This run uses the IHP SG13G2 PDK with a modified .lib file. The gates' delay, capacitance and power values were changed, so the results differ from those of the original IHP SG13G2. The other PDK files (.lef, .gds, wire RC) are unchanged.

**config.mk**
```make
export PLATFORM = ihp-sg13g2
export DESIGN_NAME = mem_port_sequencer
export DESIGN_NICKNAME = d
export VERILOG_FILES = /design/src/rtl/mem_seq_pkg.sv /design/src/rtl/access_latency_counter.sv /design/src/rtl/mem_port_sequencer.sv
export SDC_FILE = /design/constraint.sdc
export NUM_CORES = 1
export LEC_CHECK = 0
export ABC_AREA = 1
export BUFFER_PORTS_ARGS = -buffer_cell sg13g2_buf_2
export CORE_AREA = 24 24 87 90
export CTS_CLUSTER_SIZE = 7
export DETAILED_ROUTE_END_ITERATION = 8
export DIE_AREA = 0 0 111 114
export LIB_FILES = /design/modified/sg13g2_stdcell_typ_1p20V_25C.lib
export PLACE_DENSITY = 0.35
export SLEW_MARGIN = 5
export SYNTH_ARGS = -nofsm -noshare
export SYNTH_HDL_FRONTEND = slang
export SYNTH_SLANG_ARGS = --single-unit
```
**constraint.sdc**
```tcl
create_clock -name Clk -period 0.8 [get_ports Clk]
set_input_delay 0.16 -clock Clk [delete_from_list [all_inputs] [get_ports Clk]]
set_output_delay 0.16 -clock Clk [all_outputs]
set_load 0.05 [all_outputs]
```
**src/rtl/mem_seq_pkg.sv**
```systemverilog
// Shared types and default latencies for the memory port sequencer.
package mem_seq_pkg;

    typedef enum logic {
        OWNER_FETCH = 1'b0,
        OWNER_DATA  = 1'b1
    } owner_t;

    typedef enum logic {
        IDLE   = 1'b0,
        ACCESS = 1'b1
    } seq_state_t;

    localparam int DEF_READ_LAT  = 2;
    localparam int DEF_WRITE_LAT = 1;

    // One extra bit so the latency value itself fits in the counter width
    function automatic int cnt_width(input int rd_lat, input int wr_lat);
        int m;
        m = (rd_lat > wr_lat) ? rd_lat : wr_lat;
        return $clog2(m) + 1;
    endfunction

endpackage

```
**src/rtl/access_latency_counter.sv**
```systemverilog
// Up-counter for memory access cycles; flags the final cycle of an access.
module access_latency_counter
    import mem_seq_pkg::*;
#(
    parameter int CNT_W = 2
) (
    input  logic             Clk,
    input  logic             Reset,
    input  logic             clear,
    input  logic             enable,
    input  logic [CNT_W-1:0] lat,
    output logic             last
);

    logic [CNT_W-1:0] cnt;

    always_ff @(posedge Clk) begin
        if (!Reset) begin
            cnt <= '0;
        end else if (clear) begin
            cnt <= '0;
        end else if (enable) begin
            cnt <= cnt + CNT_W'(1);
        end
    end

    assign last = enable && (cnt == (lat - CNT_W'(1)));

endmodule

```
**src/rtl/mem_port_sequencer.sv**
```systemverilog
// Arbitrates fetch and data requesters onto the shared memory port and
// times each access, pulsing the matching done and load strobes.
//
// state  | meaning
// IDLE   | port free; requests sampled, round-robin grant on conflict
// ACCESS | port driven for LAT cycles for the latched owner
module mem_port_sequencer
    import mem_seq_pkg::*;
#(
    parameter int READ_LAT  = DEF_READ_LAT,
    parameter int WRITE_LAT = DEF_WRITE_LAT
) (
    input  logic       Clk,
    input  logic       Reset,
    input  logic       if_req,
    output logic       if_done,
    input  logic       d_req,
    input  logic       d_we,
    output logic       d_done,
    output logic       mem_en,
    output logic       wr,
    output logic       IorD,
    output logic       IR_load,
    output logic       MDR_load,
    output logic       busy,
    output logic [1:0] StateOut
);

    localparam int CNT_W = cnt_width(READ_LAT, WRITE_LAT);
    localparam logic [CNT_W-1:0] READ_LAT_C  = CNT_W'(READ_LAT);
    localparam logic [CNT_W-1:0] WRITE_LAT_C = CNT_W'(WRITE_LAT);

    seq_state_t state_q, state_d;
    owner_t     owner_q, owner_d;
    owner_t     last_owner_q, last_owner_d;
    logic       we_q, we_d;
    logic       cnt_clear, cnt_en, cnt_last;
    logic [CNT_W-1:0] lat;

    assign lat = we_q ? WRITE_LAT_C : READ_LAT_C;

    access_latency_counter #(.CNT_W(CNT_W)) u_lat_cnt (
        .Clk    (Clk),
        .Reset  (Reset),
        .clear  (cnt_clear),
        .enable (cnt_en),
        .lat    (lat),
        .last   (cnt_last)
    );

    always_ff @(posedge Clk) begin
        if (!Reset) begin
            state_q      <= IDLE;
            owner_q      <= OWNER_FETCH;
            we_q         <= 1'b0;
            last_owner_q <= OWNER_DATA;
        end else begin
            state_q      <= state_d;
            owner_q      <= owner_d;
            we_q         <= we_d;
            last_owner_q <= last_owner_d;
        end
    end

    always_comb begin
        state_d      = state_q;
        owner_d      = owner_q;
        we_d         = we_q;
        last_owner_d = last_owner_q;
        cnt_clear    = 1'b0;
        cnt_en       = 1'b0;
        mem_en       = 1'b0;
        wr           = 1'b0;
        IorD         = 1'b0;
        IR_load      = 1'b0;
        MDR_load     = 1'b0;
        if_done      = 1'b0;
        d_done       = 1'b0;
        busy         = 1'b0;

        case (state_q)
            IDLE: begin
                cnt_clear = 1'b1;
                if (if_req || d_req) begin
                    if (if_req && d_req) begin
                        owner_d = (last_owner_q == OWNER_FETCH) ? OWNER_DATA : OWNER_FETCH;
                    end else begin
                        owner_d = if_req ? OWNER_FETCH : OWNER_DATA;
                    end
                    we_d         = (owner_d == OWNER_DATA) && d_we;
                    last_owner_d = owner_d;
                    state_d      = ACCESS;
                end
            end
            ACCESS: begin
                cnt_en = 1'b1;
                mem_en = 1'b1;
                busy   = 1'b1;
                IorD   = (owner_q == OWNER_DATA);
                wr     = we_q;
                if (cnt_last) begin
                    state_d = IDLE;
                    if (owner_q == OWNER_FETCH) begin
                        if_done = 1'b1;
                        IR_load = 1'b1;
                    end else begin
                        d_done   = 1'b1;
                        MDR_load = !we_q;
                    end
                end
            end
            default: state_d = IDLE;
        endcase
    end

    assign StateOut = {1'b0, state_q};

endmodule

```
**ihp-sg13g2_excerpts/config.mk**
```make
# Excerpt of ihp-sg13g2/config.mk
# The design's config.mk overrides what is set with ?=.
export DONT_USE_CELLS += \
sg13g2_lgcp_1 \
sg13g2_sighold \
sg13g2_slgcp_1 \
sg13g2_dfrbp_2
export MIN_ROUTING_LAYER    ?= Metal2
export MAX_ROUTING_LAYER    ?= Metal5
```
**ihp-sg13g2_excerpts/tech.lef**
```lef
# Excerpt of ihp-sg13g2/lef/sg13g2_tech.lef
LAYER Metal1
  TYPE ROUTING ;
  DIRECTION HORIZONTAL ;
  PITCH 0.42 ;
  WIDTH 0.16 ;
END Metal1
LAYER Metal2
  TYPE ROUTING ;
  DIRECTION VERTICAL ;
  PITCH 0.48 ;
  WIDTH 0.20 ;
END Metal2
LAYER Metal3
  TYPE ROUTING ;
  DIRECTION HORIZONTAL ;
  PITCH 0.42 ;
  WIDTH 0.20 ;
END Metal3
LAYER Metal4
  TYPE ROUTING ;
  DIRECTION VERTICAL ;
  PITCH 0.48 ;
  WIDTH 0.20 ;
END Metal4
LAYER Metal5
  TYPE ROUTING ;
  DIRECTION HORIZONTAL ;
  PITCH 0.42 ;
  WIDTH 0.20 ;
END Metal5
# Excerpt of ihp-sg13g2/lef/sg13g2_stdcell.lef
SITE CoreSite
  CLASS CORE ;
  SIZE 0.48 BY 3.78 ;
END CoreSite
```
**ihp-sg13g2_excerpts/setRC.tcl**
```tcl
# Excerpt of ihp-sg13g2/setRC.tcl
# Resistance in kohm and capacitance in pF, per um of wire. Final timing uses extracted values instead.
set_layer_rc -layer Metal2 -resistance 2.53519E-03 -capacitance 1.69121E-04
set_layer_rc -layer Metal3 -resistance 1.54329E-03 -capacitance 1.82832E-04
set_layer_rc -layer Metal4 -resistance 6.31424E-04 -capacitance 1.66454E-04
set_layer_rc -layer Metal5 -resistance 6.84051E-04 -capacitance 8.57431E-05
set_wire_rc -signal -resistance 2.07259E-03 -capacitance 1.73072E-04
set_wire_rc -clock -resistance 2.48603E-03 -capacitance 1.44812E-04
```
**ihp-sg13g2_excerpts/modified/cells.lib**
```liberty
/* modified .lib: these are not the original PDK's values */
/* Excerpt of the modified library that the flow read. It holds, for a selection of cell families,
   the type with the most instances after synthesis (run 1). It also covers part of the worst setup
   path after synthesis (run 1). Delay tables are given for some arcs of that path, cut to the rows
   and columns near its slews and loads. The other tables are samples, cut to their first index
   points. Everything else is left out. */
/* /design/modified/sg13g2_stdcell_typ_1p20V_25C.lib (modified) */
library (sg13g2_stdcell_typ_1p20V_25C) {
  delay_model : table_lookup;
  capacitive_load_unit (1,pf);
  leakage_power_unit : "1pW";
  time_unit : "1ns";
  voltage_unit : "1V";
  input_threshold_pct_fall : 50;
  input_threshold_pct_rise : 50;
  nom_voltage : 1.2;
  output_threshold_pct_fall : 50;
  output_threshold_pct_rise : 50;
  slew_lower_threshold_pct_fall : 20;
  slew_lower_threshold_pct_rise : 20;
  slew_upper_threshold_pct_fall : 80;
  slew_upper_threshold_pct_rise : 80;
  power_lut_template (POWER_7x7ds1) {
    variable_1 : input_transition_time;
    variable_2 : total_output_net_capacitance;
  }
  lu_table_template (TIMING_DELAY_7x7ds1) {
    variable_1 : input_net_transition;
    variable_2 : total_output_net_capacitance;
  }
  power_lut_template (passive_POWER_7x1ds1) {
    variable_1 : input_transition_time;
  }
  cell (sg13g2_a21oi_1) {
    area : 9.072;
    cell_leakage_power : 196.9;
    pin (Y) {
      direction : "output";
      function : "!((A1*A2)+B1)";
      timing () {
        related_pin : "A1";
        timing_sense : negative_unate;
        timing_type : combinational;
        cell_rise (TIMING_DELAY_7x7ds1) {
          index_1 ("0.0186, 0.0966, 0.174");
          index_2 ("0.001, 0.0234");
          values ( \
            "0.0455029, 0.173342", \
            "0.0704684, 0.204827", \
            "0.0841345, 0.231298" \
          );
        }
      }
    }
    pin (A1) {
      direction : "input";
      capacitance : 0.00373726;
      rise_capacitance : 0.00370254;
      fall_capacitance : 0.00377198;
    }
    pin (A2) {
      direction : "input";
      capacitance : 0.00378137;
      rise_capacitance : 0.00383882;
      fall_capacitance : 0.00372392;
    }
    pin (B1) {
      direction : "input";
      capacitance : 0.00356908;
      rise_capacitance : 0.00365651;
      fall_capacitance : 0.00348166;
    }
  }
  cell (sg13g2_and2_1) {
    area : 9.072;
    cell_leakage_power : 211.919;
    pin (X) {
      direction : "output";
      function : "(A*B)";
      timing () {
        related_pin : "A";
        timing_sense : positive_unate;
        timing_type : combinational;
        cell_rise (TIMING_DELAY_7x7ds1) {
          index_1 ("0.0186, 0.0966, 0.174");
          index_2 ("0.001, 0.0234");
          values ( \
            "0.0643086, 0.13103", \
            "0.0955326, 0.163198", \
            "0.116023, 0.184489" \
          );
        }
      }
    }
    pin (A) {
      direction : "input";
      capacitance : 0.00279682;
      rise_capacitance : 0.00279881;
      fall_capacitance : 0.00279481;
    }
    pin (B) {
      direction : "input";
      capacitance : 0.00278973;
      rise_capacitance : 0.00284845;
      fall_capacitance : 0.00273101;
    }
  }
  cell (sg13g2_buf_1) {
    area : 7.2576;
    cell_leakage_power : 295.65;
    pin (X) {
      direction : "output";
      function : "A";
      timing () {
        related_pin : "A";
        timing_sense : positive_unate;
        timing_type : combinational;
        cell_rise (TIMING_DELAY_7x7ds1) {
          index_1 ("0.3294, 0.6408, 1.263, 2.5074");
          index_2 ("0.0234, 0.039, 0.0648, 0.108");
          values ( \
            "0.17838, 0.216644, 0.279661, 0.38529", \
            "0.219127, 0.257063, 0.320001, 0.425236", \
            "0.277351, 0.315219, 0.377654, 0.483032", \
            "0.357867, 0.399062, 0.462286, 0.56797" \
          );
        }
      }
    }
    pin (A) {
      direction : "input";
      capacitance : 0.00276134;
      rise_capacitance : 0.00279713;
      fall_capacitance : 0.00272554;
    }
  }
  cell (sg13g2_dfrbpq_1) {
    area : 48.9888;
    cell_leakage_power : 699.407;
    pin (Q) {
      direction : "output";
      function : "IQ";
      timing () {
        related_pin : "CLK";
        timing_sense : non_unate;
        timing_type : rising_edge;
        cell_rise (TIMING_DELAY_7x7ds1) {
          index_1 ("0.0186, 0.0966");
          index_2 ("0.039, 0.0648, 0.108");
          values ( \
            "0.325793, 0.414193, 0.561229", \
            "0.372855, 0.460815, 0.607948" \
          );
        }
      }
    }
    pin (CLK) {
      direction : "input";
      capacitance : 0.00312974;
      rise_capacitance : 0.00335537;
      fall_capacitance : 0.0028665;
      internal_power () {
        rise_power (passive_POWER_7x1ds1) {
          index_1 ("0.0186, 0.0966");
          values ( \
            "0.0128143, 0.0123662" \
          );
        }
      }
    }
    pin (D) {
      direction : "input";
      capacitance : 0.00160417;
      rise_capacitance : 0.00159277;
      fall_capacitance : 0.00161558;
    }
    pin (RESET_B) {
      direction : "input";
      capacitance : 0.00574793;
      rise_capacitance : 0.00575915;
      fall_capacitance : 0.00573857;
    }
    ff (IQ,IQN) {
      clear : "RESET_B'";
      clocked_on : "CLK";
      next_state : "D";
    }
  }
  cell (sg13g2_inv_1) {
    area : 5.4432;
    cell_leakage_power : 113.406;
    pin (Y) {
      direction : "output";
      function : "!(A)";
    }
    pin (A) {
      direction : "input";
      capacitance : 0.00335492;
      rise_capacitance : 0.00341546;
      fall_capacitance : 0.00329438;
    }
  }
  cell (sg13g2_inv_8) {
    area : 18.144;
    pin (Y) {
      direction : "output";
      function : "!(A)";
      timing () {
        related_pin : "A";
        timing_sense : negative_unate;
        timing_type : combinational;
        cell_fall (TIMING_DELAY_7x7ds1) {
          index_1 ("0.3294, 0.6408");
          index_2 ("0.001, 0.1872");
          values ( \
            "0.0496681, 0.20869", \
            "0.0628334, 0.285951" \
          );
        }
      }
    }
    pin (A) {
      direction : "input";
      capacitance : 0.0262673;
      rise_capacitance : 0.026737;
      fall_capacitance : 0.0257977;
    }
  }
  cell (sg13g2_nand2_1) {
    area : 7.2576;
    cell_leakage_power : 125.118;
    pin (Y) {
      direction : "output";
      function : "!(A*B)";
      internal_power () {
        related_pin : "B";
        rise_power (POWER_7x7ds1) {
          index_1 ("0.0186, 0.0966, 0.174");
          index_2 ("0.001, 0.0234, 0.039");
          values ( \
            "0.00230178, 0.00247588, 0.00244675", \
            "0.00212177, 0.00231524, 0.00232138", \
            "0.00225905, 0.00224248, 0.00228626" \
          );
        }
      }
    }
    pin (A) {
      direction : "input";
      capacitance : 0.00277049;
      rise_capacitance : 0.00281053;
      fall_capacitance : 0.00273045;
    }
    pin (B) {
      direction : "input";
      capacitance : 0.002859;
      rise_capacitance : 0.00297219;
      fall_capacitance : 0.00274579;
    }
  }
  cell (sg13g2_nand2_2) {
    area : 10.8864;
    pin (Y) {
      direction : "output";
      function : "!(A*B)";
      timing () {
        related_pin : "B";
        timing_sense : negative_unate;
        timing_type : combinational;
        cell_fall (TIMING_DELAY_7x7ds1) {
          index_1 ("0.0186, 0.0966");
          index_2 ("0.001, 0.0468, 0.078");
          values ( \
            "0.0432663, 0.171809, 0.257583", \
            "0.0739886, 0.219497, 0.306196" \
          );
        }
      }
    }
    pin (A) {
      direction : "input";
      capacitance : 0.00536796;
      rise_capacitance : 0.00545685;
      fall_capacitance : 0.00527907;
    }
    pin (B) {
      direction : "input";
      capacitance : 0.0054846;
      rise_capacitance : 0.00571422;
      fall_capacitance : 0.00525499;
    }
  }
  cell (sg13g2_nor2_1) {
    area : 7.2576;
    cell_leakage_power : 112.776;
    pin (Y) {
      direction : "output";
      function : "!(A+B)";
      internal_power () {
        related_pin : "B";
        rise_power (POWER_7x7ds1) {
          index_1 ("0.0186, 0.0966, 0.174");
          index_2 ("0.001, 0.0234");
          values ( \
            "0.0021685, 0.0025741", \
            "0.00208752, 0.0023282", \
            "0.00223711, 0.00230673" \
          );
        }
      }
    }
    pin (A) {
      direction : "input";
      capacitance : 0.00361841;
      rise_capacitance : 0.00358449;
      fall_capacitance : 0.00365232;
    }
    pin (B) {
      direction : "input";
      capacitance : 0.00347368;
      rise_capacitance : 0.0035614;
      fall_capacitance : 0.00338595;
    }
  }
  cell (sg13g2_nor2_2) {
    area : 10.8864;
    pin (Y) {
      direction : "output";
      function : "!(A+B)";
      timing () {
        related_pin : "B";
        timing_sense : negative_unate;
        timing_type : combinational;
        cell_rise (TIMING_DELAY_7x7ds1) {
          index_1 ("0.0186, 0.0966");
          index_2 ("0.001, 0.0234");
          values ( \
            "0.0450383, 0.14401", \
            "0.0747981, 0.193201" \
          );
        }
      }
    }
    pin (A) {
      direction : "input";
      capacitance : 0.00690595;
      rise_capacitance : 0.00685154;
      fall_capacitance : 0.00696036;
    }
    pin (B) {
      direction : "input";
      capacitance : 0.00666914;
      rise_capacitance : 0.00684383;
      fall_capacitance : 0.00649444;
    }
  }
  cell (sg13g2_o21ai_1) {
    area : 9.072;
    cell_leakage_power : 207.69;
    pin (Y) {
      direction : "output";
      function : "!((A1+A2)*B1)";
      timing () {
        related_pin : "A1";
        timing_sense : negative_unate;
        timing_type : combinational;
        cell_rise (TIMING_DELAY_7x7ds1) {
          index_1 ("0.0186, 0.0966");
          index_2 ("0.001, 0.0234, 0.039");
          values ( \
            "0.0614942, 0.205737, 0.304505", \
            "0.0877204, 0.235549, 0.334578" \
          );
        }
      }
    }
    pin (A1) {
      direction : "input";
      capacitance : 0.00448416;
      rise_capacitance : 0.00460736;
      fall_capacitance : 0.00436096;
    }
    pin (A2) {
      direction : "input";
      capacitance : 0.004443;
      rise_capacitance : 0.00469163;
      fall_capacitance : 0.00419437;
    }
    pin (B1) {
      direction : "input";
      capacitance : 0.00426881;
      rise_capacitance : 0.00438849;
      fall_capacitance : 0.00414912;
    }
  }
  cell (sg13g2_tiehi) {
    area : 7.2576;
    cell_leakage_power : 84.7765;
    pin (L_HI) {
      direction : "output";
      function : "1";
    }
  }
  cell (sg13g2_xnor2_1) {
    area : 14.5152;
    cell_leakage_power : 557.034;
    pin (Y) {
      direction : "output";
      function : "!(A^B)";
      timing () {
        related_pin : "A";
        timing_sense : non_unate;
        timing_type : combinational;
        cell_rise (TIMING_DELAY_7x7ds1) {
          index_1 ("0.0186, 0.0966, 0.174");
          index_2 ("0.001, 0.0234, 0.039");
          values ( \
            "0.0543961, 0.186415, 0.276347", \
            "0.0819378, 0.218583, 0.308879", \
            "0.0990472, 0.246367, 0.337443" \
          );
        }
      }
    }
    pin (A) {
      direction : "input";
      capacitance : 0.00742076;
      rise_capacitance : 0.00746457;
      fall_capacitance : 0.00737695;
    }
    pin (B) {
      direction : "input";
      capacitance : 0.00671657;
      rise_capacitance : 0.00674469;
      fall_capacitance : 0.00668845;
    }
  }
}
```
Results with the modified .lib:
The excerpt's cells in the synthesized netlist (run 1)
- cells by type (cell type ; number ; total area (um^2)):
    nor2_1 ; 7 ; 50.8
    dfrbpq_1 ; 6 ; 293.9
    nand2_1 ; 6 ; 43.5
    inv_1 ; 5 ; 27.2
    a21oi_1 ; 4 ; 36.3
    buf_1 ; 4 ; 29.0
    nor2_2 ; 2 ; 21.8
    inv_8 ; 1 ; 18.1
    xnor2_1 ; 1 ; 14.5
    nand2_2 ; 1 ; 10.9
    and2_1 ; 1 ; 9.1
    o21ai_1 ; 1 ; 9.1
    tiehi ; 1 ; 7.3
    other types (4) ; 4 ; 41.7
    all cells ; 44 ; 613.3

Slew, load and delay along the worst setup path after synthesis (run 1)
Ideal clock, no wire load.
- path kind: reg2out
- clock arrival at the launching flip-flop: 0.0000 ns
- arc by arc (cell type ; pins ; edges ; input transition (ns) ; fanout ; load (pF) ; arc delay (ns) ; output arrival (ns)):
    dfrbpq_1 ; CLK -> Q ; rise -> rise ; 0.0000 ; 6 ; 0.0920 ; 0.4956 ; 0.4956
    inv_8 ; A -> Y ; rise -> fall ; 0.4650 ; 5 ; 0.0211 ; 0.0756 ; 0.5712
    nor2_2 ; B -> Y ; fall -> rise ; 0.0673 ; 2 ; 0.0085 ; 0.1008 ; 0.6720
    nand2_2 ; B -> Y ; rise -> fall ; 0.0883 ; 3 ; 0.0095 ; 0.0974 ; 0.7694
    nor2_1 ; B -> Y ; fall -> rise ; 0.0650 ; 2 ; 0.0528 ; 0.5198 ; 1.2892
    buf_1 ; A -> X ; rise -> rise ; 0.6430 ; 1 ; 0.0500 ; 0.2841 ; 1.5733
- arrival: 1.5733 ns
- data required time: 0.6400 ns
- path slack: -0.9333 ns

Results with the modified .lib:
==> summary by stage, run 1 <==
GRT
The global-route wire length before repair is 2220 um. The total overflow reported by the global router is 0. The number of global-route vias before repair is between 300 and 400. The global routing usage summed across all routing layers is roughly 1.7%. The number of antenna violations at the first check in global routing is 0. Entering global routing, the biggest net connects 6 pins.

STA
The number of failing hold endpoints at the final stage came to 0. The clock skew is between 0.00015 and 0.0002 ns. Setup total negative slack on the finished layout was measured at -1.80 ns. Setup slack on the critical path of the routed design comes to -0.289 ns. Setup repair after global routing could not meet its margin everywhere. In the finished design, the share of the clock period the worst path needs comes to 136%.

In this run the tightest slew margin relative to its limit is ~93%. Setup violations remaining at the end of the flow were counted as 12. Static timing analysis puts the maximum clock frequency at between 900 and 1000 MHz. The time the final worst path needs with I/O delays and setup is roughly 1.1 ns. The number of max-slew violations in the final report is 0. The number of max-fanout violations in the final report came to 0.

At the pin with the least slew margin, the transition time is between 0.15 and 0.2 ns.

Placed design
The number of placed instances, taps included, is 67. The global placer's final weighted congestion is between 0.5 and 0.6. Buffers placed on the I/O ports in this run total 13. OpenSTA, run right after detailed placement, puts the worst setup slack at -0.129 ns.

The final HPWL from detailed placement is 1180 um. The cell area after placement is just over 800 um2.

Worst setup path
The endpoint identified for the worst register-to-register timing path is owner_q$_SDFFE_PN0P_. The logic depth of the worst register-to-register path is 6. The largest single stage delay on the critical path is between 0.2 and 0.3 ns. The cell that appears most often on the critical path is nor2_2. On the critical path, the stage with the largest delay is an instance of dfrbpq_2. The critical path in this run is classified as flip-flop to primary output.

At the worst endpoint, the required time is around 0.64 ns. The origin of the worst setup path is state_q$_SDFF_PN0_. Traced cell by cell, the critical path runs through inv_8 > nor2_2 > nand2_2 > nor2_2 > buf_2 > buf_8. In this run the worst path has a maximum fanout of 3. The capturing element type of the critical path is a primary output. The worst setup path is launched from a flip-flop. Data arrives at the worst endpoint at roughly 0.93 ns. The worst flop-to-flop path startpoint is state_q$_SDFF_PN0_.

The worst register-to-register path has a setup slack of -0.10 ns.

Clock network
The cell at the root of the clock tree is buf_2. No sink is reached through more buffers than the 2 on the longest clock path. After clock tree synthesis, the flow added hold-fix buffers numbering 0. The number of sinks driven by the clock tree is 6. The clock tree from TritonCTS is done. The source-to-sink clock delay at the later pin of the worst-skew pair is around 0.13 ns. The depth of the CTS H-tree is 1. TritonCTS created 3 clock buffers.

The clock transition at the registers of the reported paths is approximately 0.040 ns.

Routing
The number of DRC markers in iteration 0 is 8. In this run the remaining antenna-violating nets after routing total 0. The number of detailed-routing iterations run before antenna repair is 4. The total routed wirelength is 1450 um. For this run, design rule violations remaining after detail routing come to 0. The mean number of vias per cell is between 4 and 5. The total number of vias is 324.

Dividing the detail-routed wire length by the instance count gives approximately 19 um.

Hold path
The worst hold path begins at d_we. The min-delay analysis places its worst path in the category input pin to flip-flop. The number of stages on the worst hold path is 3. The hold path endpoint is we_q$_SDFFE_PN0P_.

Layout
The area added between synthesis and finish is 72.5%. The count of antenna diodes in the layout is 0. The finished layout cell area is approximately 1100 um2. Once layout is complete, the cells apart from fillers number 76. For this run, the share of the core covered by cells in the final layout is approximately 28%.

At the end of the flow, the number of nets in the layout was 82. Fill cells in the final layout number ~280. The share of cells above drive strength 1 is 47.4%.

Logic synthesis
The number of synthesized register bits is 6. Synthesis produced 44 cells. After synthesis, the netlist uses 17 different library cells. By area the synthesized netlist is led by dfrbpq_1 48%, nor2_1 8.3%, nand2_1 7.1%, a21oi_1 5.9%, buf_1 4.7%. The synthesized design spends more area on one cell type than any other, namely dfrbpq_1. In this run the biggest area consumer among cell types represents 47.9% of the synthesized area.

nor2_1 is the most common cell in the netlist. For this run, the number of Yosys warnings is 1. The most common flop cell mapped by yosys is dfrbpq_1. Ranked by instance count, the synthesized netlist is headed by 7 x nor2_1, 6 x dfrbpq_1, 6 x nand2_1. The average cell area after synthesis is 13.9 um2.

The synthesized netlist occupies a cell area of ~610 um2. The post-synthesis sequential area ratio is 47.9%.

Flow run
The total of max-cap violations is 0.

Die
The number of core rows is 16. The number of well taps is 0. After floorplanning, the core was sized to cover between 3000 and 4000 um2.

The number of placed I/O pins is 15. The floorplan step set the die height to about 110 um. The horizontal extent of the die is 111 um. The initial cell density of the core is ~16%. The die covers 12,700 um2.

Pwr
Across the VDD grid, the largest voltage drop is between 8000 and 9000 uV. The power density over cell area is just over 800 nW/um2. For this design the static power due to leakage is approximately 0.27 uW.

Run status
The run finished, with violations left. The checks that failed: setup timing.
cell type report:
type	instances	area [um2]	area share, %
Clock buffer	4	34.5	3.26
Inverter	6	49.0	4.63
Multi-Input combinational cell	26	259	24.5
Sequential cell	6	299	28.3
Tie cell	7	50.8	4.80
Timing Repair Buffer	27	365	34.5
routing by layer:
metal / share of wire [%] / wire length, um / vias up / global-route usage, %
Metal1: - / - / 191 / -
Metal2: 50 / 720 / 131 / 3.82
Metal3: 50 / 731 / 2 / 3.18
Metal4: 0.069 / 1 / 0 / 0
Metal5: 0 / 0 / - / 0
how the worst max path moves through the flow:
stage          slack [ns]  cells after the start  endpoint
2_1_floorplan       -0.49                      5   if_done
6_report            -0.29                      6   if_done
3_5_place_dp        -0.13                      5   IR_load
3_3_place_gp        -0.13                      5   IR_load
5_1_grt             -0.38                      6   if_done
4_1_cts             -0.28                      6   IR_load
registers in the layout, indices dropped and copies added, names as in the netlist:
signal and flops:
state_q 1, owner_q 1, we_q 1, last_owner_q 1, u_lat_cnt.cnt 2
logic make-up after synthesis:
group | count (synthesis) | share of synthesized area, %
simple gates | 19 | 25.4
buf+inv | 10 | 12.1
flops | 6 | 47.9
compound gates | 5 | 7.40
xor+xnor | 2 | 4.73
other cells | 2 | 2.37
timing repair:
item / CTS / global route
pin swaps: 1 / 1
endpoints found under the setup margin: 15 / 15
setup buffers: 2 / 4
resized for setup: 15 / 15
hold endpoints to repair: 0 / 0
power by group:
group	internal [uW]	total, uW	switching, uW
clock network	81.9	168	85.7
logic	89.0	200	111
registers	496	507	11.0
total	666	874	208
cell usage in the layout (no fill, tap or decap):
cell type and count:
a21oi_1 4, and2_1 1, buf_1 12, buf_16 1
buf_2 9, buf_4 3, buf_8 6, dfrbpq_1 3
dfrbpq_2 3, inv_1 3, inv_2 2, inv_8 1
nand2_1 3, nand2_2 4, nand3_1 1, nand4_1 1
nor2_1 2, nor2_2 7, o21ai_1 1, tiehi 6
tielo 1, xnor2_1 1, xor2_1 1
metrics by stage:
step	hold WS, ns	total power, uW
floorplan	0.294	608
global placement	0.378	650
detailed placement	0.377	648
CTS	0.231	834
global route	0.242	913
finish	0.226	874
worst max-delay path, delay by kind of cell, from the launching register on:
family        cells  cell delay, ns
simple gates      3            0.30
flops             1            0.28
buf+inv           3            0.23
Power figures use the tool's default switching activity.
==> inputs of run 2 (changes only) <==
--- a/config.mk
+++ b/config.mk
@@ -5,14 +5,14 @@
 export SDC_FILE = /design/constraint.sdc
 export NUM_CORES = 1
 export LEC_CHECK = 0
-export ABC_AREA = 1
+export ABC_AREA = 0
 export BUFFER_PORTS_ARGS = -buffer_cell sg13g2_buf_2
 export CORE_AREA = 24 24 87 90
 export CTS_CLUSTER_SIZE = 7
 export DETAILED_ROUTE_END_ITERATION = 8
 export DIE_AREA = 0 0 111 114
 export LIB_FILES = /design/modified/sg13g2_stdcell_typ_1p20V_25C.lib
-export PLACE_DENSITY = 0.35
+export PLACE_DENSITY = 0.34
 export SLEW_MARGIN = 5
 export SYNTH_ARGS = -nofsm -noshare
 export SYNTH_HDL_FRONTEND = slang
Results with the modified .lib:
==> summary by stage, run 2 <==
Run status
The flow ran to the end, but the final reports show violations. The checks that failed: setup timing.

Logic synthesis
The top cell type's share of synthesized area is 49.5%. Counting instances in the post-synthesis netlist gives the leading cell types as 6 x dfrbpq_1, 4 x and2_1, 4 x buf_1, 4 x nor2_1, 3 x nor2b_1. The average cell area after synthesis is 15.2 um2.

Sorting the synthesized cells by area gives the leading types as dfrbpq_1 50%, and2_1 6.1%, buf_1 4.9%, nor2_1 4.9%, xnor2_1 4.9%. The count of synthesis-stage warnings from yosys is 1. The post-synthesis instance area is between 500 and 600 um2.

Among all cell types in the netlist, the one instantiated most often is dfrbpq_1. Synthesis produced 39 cells. For this run, the leading register cell type out of synthesis is dfrbpq_1. The number of synthesized register bits is 6. The count of distinct cell types in the synthesized netlist is 18. The post-synthesis cell type with the largest combined area is dfrbpq_1. The post-synthesis sequential area ratio is 49.5%.

Layout
The final core area utilization is 32.8%. The post-layout net count is about 80. Leaving out fill and tap cells, the most frequent cell in the layout is buf_8. The register with the most flip-flops in the layout has 2 of them. The area growth from synthesis to layout is 110%. The share of cells above drive strength 1 is 54.2%. The repair_antennas step left the layout with diodes totalling 0. In the layout the commonest cells are 10 x buf_8, 9 x buf_2, 8 x buf_1, 6 x tiehi, 5 x buf_16. Ranked by flip-flop count, first place goes to u_lat_cnt.cnt.

Worst setup path
STA classifies the critical path startpoint as a flip-flop. The number of cells on the worst reg-to-reg path is 5. Data arrives at the worst endpoint at 1.00 ns. The required time reported for the critical path endpoint is about 0.64 ns. The number of buffers and inverters on the critical path is 1. The cell with the largest stage delay on the worst path is nor2b_2. Traced cell by cell, the critical path runs through xnor2_1 > nor3_2 > nor2b_2 > buf_8. The cell family contributing the most delay on the critical path is simple AND/OR/NAND/NOR gates. The critical path depth in cells is 4.

The stage delay of the slowest cell on the critical path is ~0.28 ns. The category of the critical setup timing path is flip-flop to primary output. The capturing element type of the critical path is a primary output. The largest fanout of any net on the critical path is 2.

Routing
The total routed wirelength is 1540 um. After detailed routing, the number of vias per cell comes to between 4 and 5. After detailed routing, the wire length on Metal2 is between 700 and 800 um. The total number of vias is 326. After detailed routing, the average wire length per cell comes to about 21 um.

The number of detailed-routing iterations run before antenna repair is 2. The detailed-route DRC error count is 0. The count of nets left with antenna violations once routing finished came out at 0. Wire segments on Metal3 add up to about 840 um in the final route.

The number of DRC markers in iteration 0 is 22. The sum of Metal4 wire segment lengths after detailed routing is 0 um.

GRT
The global routing usage summed across all routing layers is approximately 1.9%. In the global route stage, Metal2 resource usage came out at under 10%. The first global-routing pass estimated 2360 um of wire. The routing usage on Metal4 is 0%.

The number of global-route vias before repair is approximately 370. Global routing used between 3 and 4% of the available Metal3 tracks. The number of antenna violations at the first check in global routing is 0. The pin count of the biggest net entering global routing is 5.

For this run the aggregate overflow at the end of global routing stands at 0. After global routing, the most crowded layer is Metal2.

Die
The overall die height is between 100 and 150 um. The number of placed I/O pins is 15. The core box area is about 3800 um2. The number of well taps is 0. The initialized floorplan defines 16 standard-cell rows. The die covers between 10,000 and 15,000 um2. The horizontal extent of the die is 111 um. For this configuration, the core starts out at a cell density of roughly 16%.

STA
The relative slew slack is between 90% and 100%. The final setup slack of the worst path is -0.363 ns. The time the final worst path needs with I/O delays and setup is roughly 1.2 ns. After routing, the total negative slack on setup checks comes to -1.74 ns. After layout, the worst path uses 145% of the clock period. The number of max-slew violations in the final report is 0.

Between clock sinks in the finished design, the worst skew comes to 0.00144 ns. Setup violations remaining at the end of the flow were counted as 13. The number of failing hold endpoints at the final stage is 0. Setup repair after global routing could not meet its margin everywhere.

The pin slew with the least headroom to its limit is approximately 0.16 ns. The number of max-fanout violations in the final report is 0. Across all hold checks on the routed design, the worst slack comes to around 0.21 ns. The peak clock frequency supported by timing is around 860 MHz.

Placed design
The number of input and output port buffers inserted is 13. The final HPWL from detailed placement is about 1200 um. The setup slack at placement is -0.219 ns. Routability-driven placement finished with a final weighted congestion of 0.528.

Clock network
In this run the clock root is driven by a buf_2. In this run the number of H-tree levels came out at 1. Clock-pin slew was measured on the worst setup and hold paths at approximately 0.04 ns. TritonCTS built the clock tree. Buffers inserted during clock tree synthesis total 3. The clock passes through at most 2 buffers. The source-to-sink clock delay at the later pin of the worst-skew pair is about 0.13 ns. The tree built by TritonCTS fans out to 6 sinks. Hold repair after CTS inserted 0 buffers.

Pwr
The leakage power figure is roughly 0.27 uW. The power density over cell area is roughly 770 nW/um2. The completed layout was analyzed and its total power is approximately 960 uW. The worst voltage drop across the vdd grid is around 5500 uV.

Hold path
The type of the tightest min-delay check is input pin to flip-flop. The number of stages on the worst hold path is 2.

Flow run
The total of max-cap violations is 0.
run 2: changes by cell type after synthesis, moves of 2 or more:
cell / delta
nand2_1: -4
a21oi_1: -3
and2_1: +3
inv_1: -3
nor2_1: -3
nor2b_1: +3
nand2b_1: +2
nor2_2: -2
nor3_1: +2
run 2: routing by layer:
layer | up-vias | share of wire, %
Metal3 | 0 | 54
Metal4 | 0 | 0
Metal1 | 182 | -
Metal2 | 144 | 46
Metal5 | - | 0
run 2: what timing repair did:
item / 4_1_cts / 5_1_grt
setup buffers: 6 / 1
setup endpoints to repair: 15 / 15
pin swaps: 10 / 4
resized for setup: 46 / 4
cloned: 0 / 0
hold endpoints to repair: 0 / 0
run 2: logic make-up after synthesis:
group / count (synthesis) / synth area share [%]
buffers and inverters: 6 / 6.73
muxes: 1 / 3.06
other: 2 / 2.45
and+or+nand+nor: 19 / 28.4
DFF: 6 / 49.5
xor gates and xnor gates: 2 / 4.89
AOI/OAI and AO/OA: 3 / 4.89
run 2: path summary, 6_finish.rpt:
kind	endpoint	slack (ns)	start
worst min register to register	u_lat_cnt.cnt[0]$_SDFFE_PN0P_	0.43	u_lat_cnt.cnt[0]$_SDFFE_PN0P_
worst min-delay path	last_owner_q$_SDFFE_PN1P_	0.21	Reset
worst max-delay path	IR_load	-0.36	u_lat_cnt.cnt[0]$_SDFFE_PN0P_
worst max register to register	last_owner_q$_SDFFE_PN1P_	-0.10	state_q$_SDFF_PN0_
run 2: final cells by class:
| cell class | count | area, um2 |
|---|---|---|
| fillers | 258 | 2550 |
| repair buffers | 28 | 568 |
| flip-flops and latches | 6 | 299 |
| multi-input cells | 25 | 283 |
| tie cells | 7 | 50.8 |
| clock buffers | 4 | 34.5 |
| inverters | 2 | 12.7 |
run 2: through the flow:
| step | instance area, um2 | instances |
|---|---|---|
| finish | 1250 | 72 |
| global route | 1250 | 72 |
| CTS | 1250 | 73 |
| detailed placement | 802 | 63 |
| global placement | 802 | 63 |
| floorplan | 648 | 44 |
run 2: report_power, final:
group | switching [uW] | internal (uW)
Sequential | 8.32 | 493
Clock | 88.7 | 82.0
Combinational | 120 | 163
==> inputs of run 3 (changes only) <==
--- a/config.mk
+++ b/config.mk
@@ -12,7 +12,7 @@
 export DETAILED_ROUTE_END_ITERATION = 8
 export DIE_AREA = 0 0 111 114
 export LIB_FILES = /design/modified/sg13g2_stdcell_typ_1p20V_25C.lib
-export PLACE_DENSITY = 0.34
+export PLACE_DENSITY = 0.32
 export SLEW_MARGIN = 5
 export SYNTH_ARGS = -nofsm -noshare
 export SYNTH_HDL_FRONTEND = slang
==> constraint.sdc (replaced) <==
create_clock -name Clk -period 0.8 [get_ports Clk]
set_input_delay 0.08 -clock Clk [delete_from_list [all_inputs] [get_ports Clk]]
set_output_delay 0.08 -clock Clk [all_outputs]
set_load 0.05 [all_outputs]
Results with the modified .lib:
==> summary by stage, run 3 (synthesis gave the netlist of run 2 again) <==
STA
Headroom to the max-slew limit came out at between 90% and 100%. The number of max-slew violations in the final report came to 0. The final setup slack of the worst path is -0.276 ns. The time the final worst path needs with I/O delays and setup is 1.08 ns. The peak clock frequency supported by timing is 929 MHz. For the final database, setup skew stands at 0.00228 ns. The final setup violation count is 10. Setup repair after global routing could not meet its margin everywhere. The number of failing hold endpoints at the final stage is 0. The worst path uses 135% of the clock period.

The pin slew with the least headroom to its limit is about 0.16 ns. The number of max-fanout violations in the final report is 0.

Layout
The register with the most flip-flops in the layout has 2 of them. Counting flops per register, the top entry is u_lat_cnt.cnt. For this run, the share of the core covered by cells in the final layout is about 27%. In the layout the commonest cells are 11 x buf_2, 10 x buf_1, 7 x buf_8, 6 x tiehi. The area of combinational cells with multiple inputs is between 200 and 300 um2. The post-layout net count is 77. The repair_antennas step left the layout with diodes totalling 0. The share of cells above drive strength 1 is roughly half. Excluding fillers, the count of instances in the completed layout stands at just over 70. The filler cell count is between 200 and 300. From synthesis to final layout, the design area changed by 72.8%. The sequential cells in the finished layout cover a total of 299 um2.

The finished layout cell area is between 1000 and 1500 um2. The leading cell type in the layout, fill and taps excluded is buf_2.

Clock network
TritonCTS built the clock tree. For this design, the sink count on the clock tree is 6. The number of clock buffers added by TritonCTS is 3. The clock transition at the registers of the reported paths is about 0.040 ns.

The cell at the root of the clock tree is buf_2. After clock tree synthesis, the flow added hold-fix buffers numbering 0. In this run the number of H-tree levels came out at 1.

The longest clock path from root to sink contains 2 buffers. The source-to-sink clock delay at the later pin of the worst-skew pair is approximately 0.14 ns.

Die
The floorplan step set the die height to 114 um. The horizontal extent of the die is 111 um. In this run the standard cell core region covers 3800 um2. The number of placed I/O pins is 15. The number of core rows is 16. The initial cell density of the core is 15.6%. The floorplan step defined a die boundary enclosing about 13,000 um2. The design received a total of 0 well taps at floorplan.

Routing
After detailed routing, the total wire length is ~1500 um. After detailed routing, the number of vias per cell comes to roughly 4.5. The post-route antenna net violation count is 0.

The detailed-route DRC error count is 0. After the first detailed-routing iteration, the DRC count stood at 14. For this run, the detailed router's first-pass iteration total came to 2. The detailed router placed between 300 and 400 vias in this run. After detailed routing, the average wire length per cell comes to around 21 um.

Hold path
The start point of the worst min-delay path is Reset. In this run the worst hold path is classified as input pin to flip-flop. For hold timing, the worst endpoint is last_owner_q$_SDFFE_PN1P_. The number of stages on the worst hold path is 2.

Placed design
After legalization and detailed placement, the total HPWL measured 1200 um. The placed instances occupy a cell area of approximately 800 um2. The total instance count after detailed placement is 63. In this run the tool buffered the top-level ports with 13 buffer cells.

At the end of routability-driven placement, the weighted congestion stood at slightly above 0.5.

Pwr
The portion of total power attributed to the clock network is between 10% and 20%. The sequential group share of total power is 57.7%. VDD sags by at most 2920 uV. The share of total power dissipated in combinational logic is between 20% and 30%. In this run switching power makes up 22.8% of total power. For this design the static power due to leakage is 0.274 uW. For this design the total switching power over the nets is 198 uW. The total internal power is 670 uW. The design draws between 800 and 900 uW. The power density over cell area is 847 nW/um2.

Worst setup path
At the worst endpoint, the required time is around 0.7 ns. The terminus of the critical flop-to-flop path is owner_q$_SDFFE_PN0P_. The worst setup path is launched from a flip-flop. In this run the critical register-to-register path is launched from state_q$_SDFF_PN0_. The worst reg-to-reg setup slack is -0.09 ns. The critical path goes through xnor2_1 > nor3_2 > nor2b_2 > buf_8. Of all nets on the critical path, the largest fanout is 2. The category of the critical setup timing path is flip-flop to primary output. The capturing element type of the critical path is a primary output.

On the critical path, the stage with the largest delay is an instance of nor2b_2. On the worst path, the slowest cell contributes a delay of about 0.27 ns. The arrival time of the worst setup path is 1.00 ns. The number of cells on the worst reg-to-reg path is 6.

GRT
The number of global-route vias before repair was roughly 370. After global routing the overflow that remains totals 0. The pin count of the biggest net entering global routing is 6. The number of antenna violations at the first check in global routing came to 0. The global-route wire length before repair is around 2300 um. The global routing usage summed across all routing layers is about 1.8%.

Run status
The flow ran to the end, but the final reports show violations. The final reports fail on setup timing.

Flow run
The total of max-cap violations is 0.
## run 3: per-stage QoR
stage               setup WS, ns  hold WS [ns]  TNS (ns)
global placement          -0.126         0.254    -0.644
global route              -0.356         0.141     -2.02
finish                    -0.276         0.126     -1.34
floorplan                 -0.486         0.176     -1.16
CTS                       -0.288         0.127     -1.46
detailed placement        -0.130         0.271    -0.594
## run 3: routing by layer
layer / global-route usage [%] / up-vias / part of all wire (%) / routed length [um]
Metal1: - / 181 / - / -
Metal2: 4.40 / 134 / 50 / 764
Metal3: 3.10 / 2 / 49 / 749
Metal4: 0 / 0 / 0.33 / 5
Metal5: 0 / - / 0 / 0
## run 3: area by class of cell
class,count,share of cell area [%]
repair buffers,27,33.8
flip-flops and latches,6,29.2
multi-input cells,25,27.4
tie cells,7,4.96
clock buffers,4,3.36
inverters,2,1.24
## run 3: how the worst max path moves through the flow
stage,start,to,slack [ns],cells past startpoint
3_3_place_gp,we_q$_SDFFE_PN0P_,IR_load,-0.13,4
5_1_grt,u_lat_cnt.cnt[0]$_SDFFE_PN0P_,if_done,-0.36,4
6_report,u_lat_cnt.cnt[0]$_SDFFE_PN0P_,IR_load,-0.28,4
3_5_place_dp,we_q$_SDFFE_PN0P_,if_done,-0.13,4
2_1_floorplan,state_q$_SDFF_PN0_,if_done,-0.49,4
4_1_cts,u_lat_cnt.cnt[0]$_SDFFE_PN0P_,if_done,-0.29,4
## run 3: power by group through the flow
stage                     logic, uW  registers [uW]  clock network (uW)
after floorplan                87.5             518                   0
after CTS                       185             501                 174
after global placement          142             508                   0
after detailed placement        141             507                   0
after global routing            216             501                 192
final                           200             501                 167
## run 3: timing repair
item                                    4_1_cts  5_1_grt
setup buffers                                 3        3
pin swaps                                     5        3
endpoints found under the setup margin        9       15
cloned                                        0        0
resized for setup                            20       11
## run 3: worst max-delay path: cells and delay by family, from the launching register on
family | cells | cell delay (ns)
flip-flops | 1 | 0.24
buffers and inverters | 1 | 0.12
XOR/XNOR | 1 | 0.11
AND/OR/NAND/NOR | 2 | 0.40
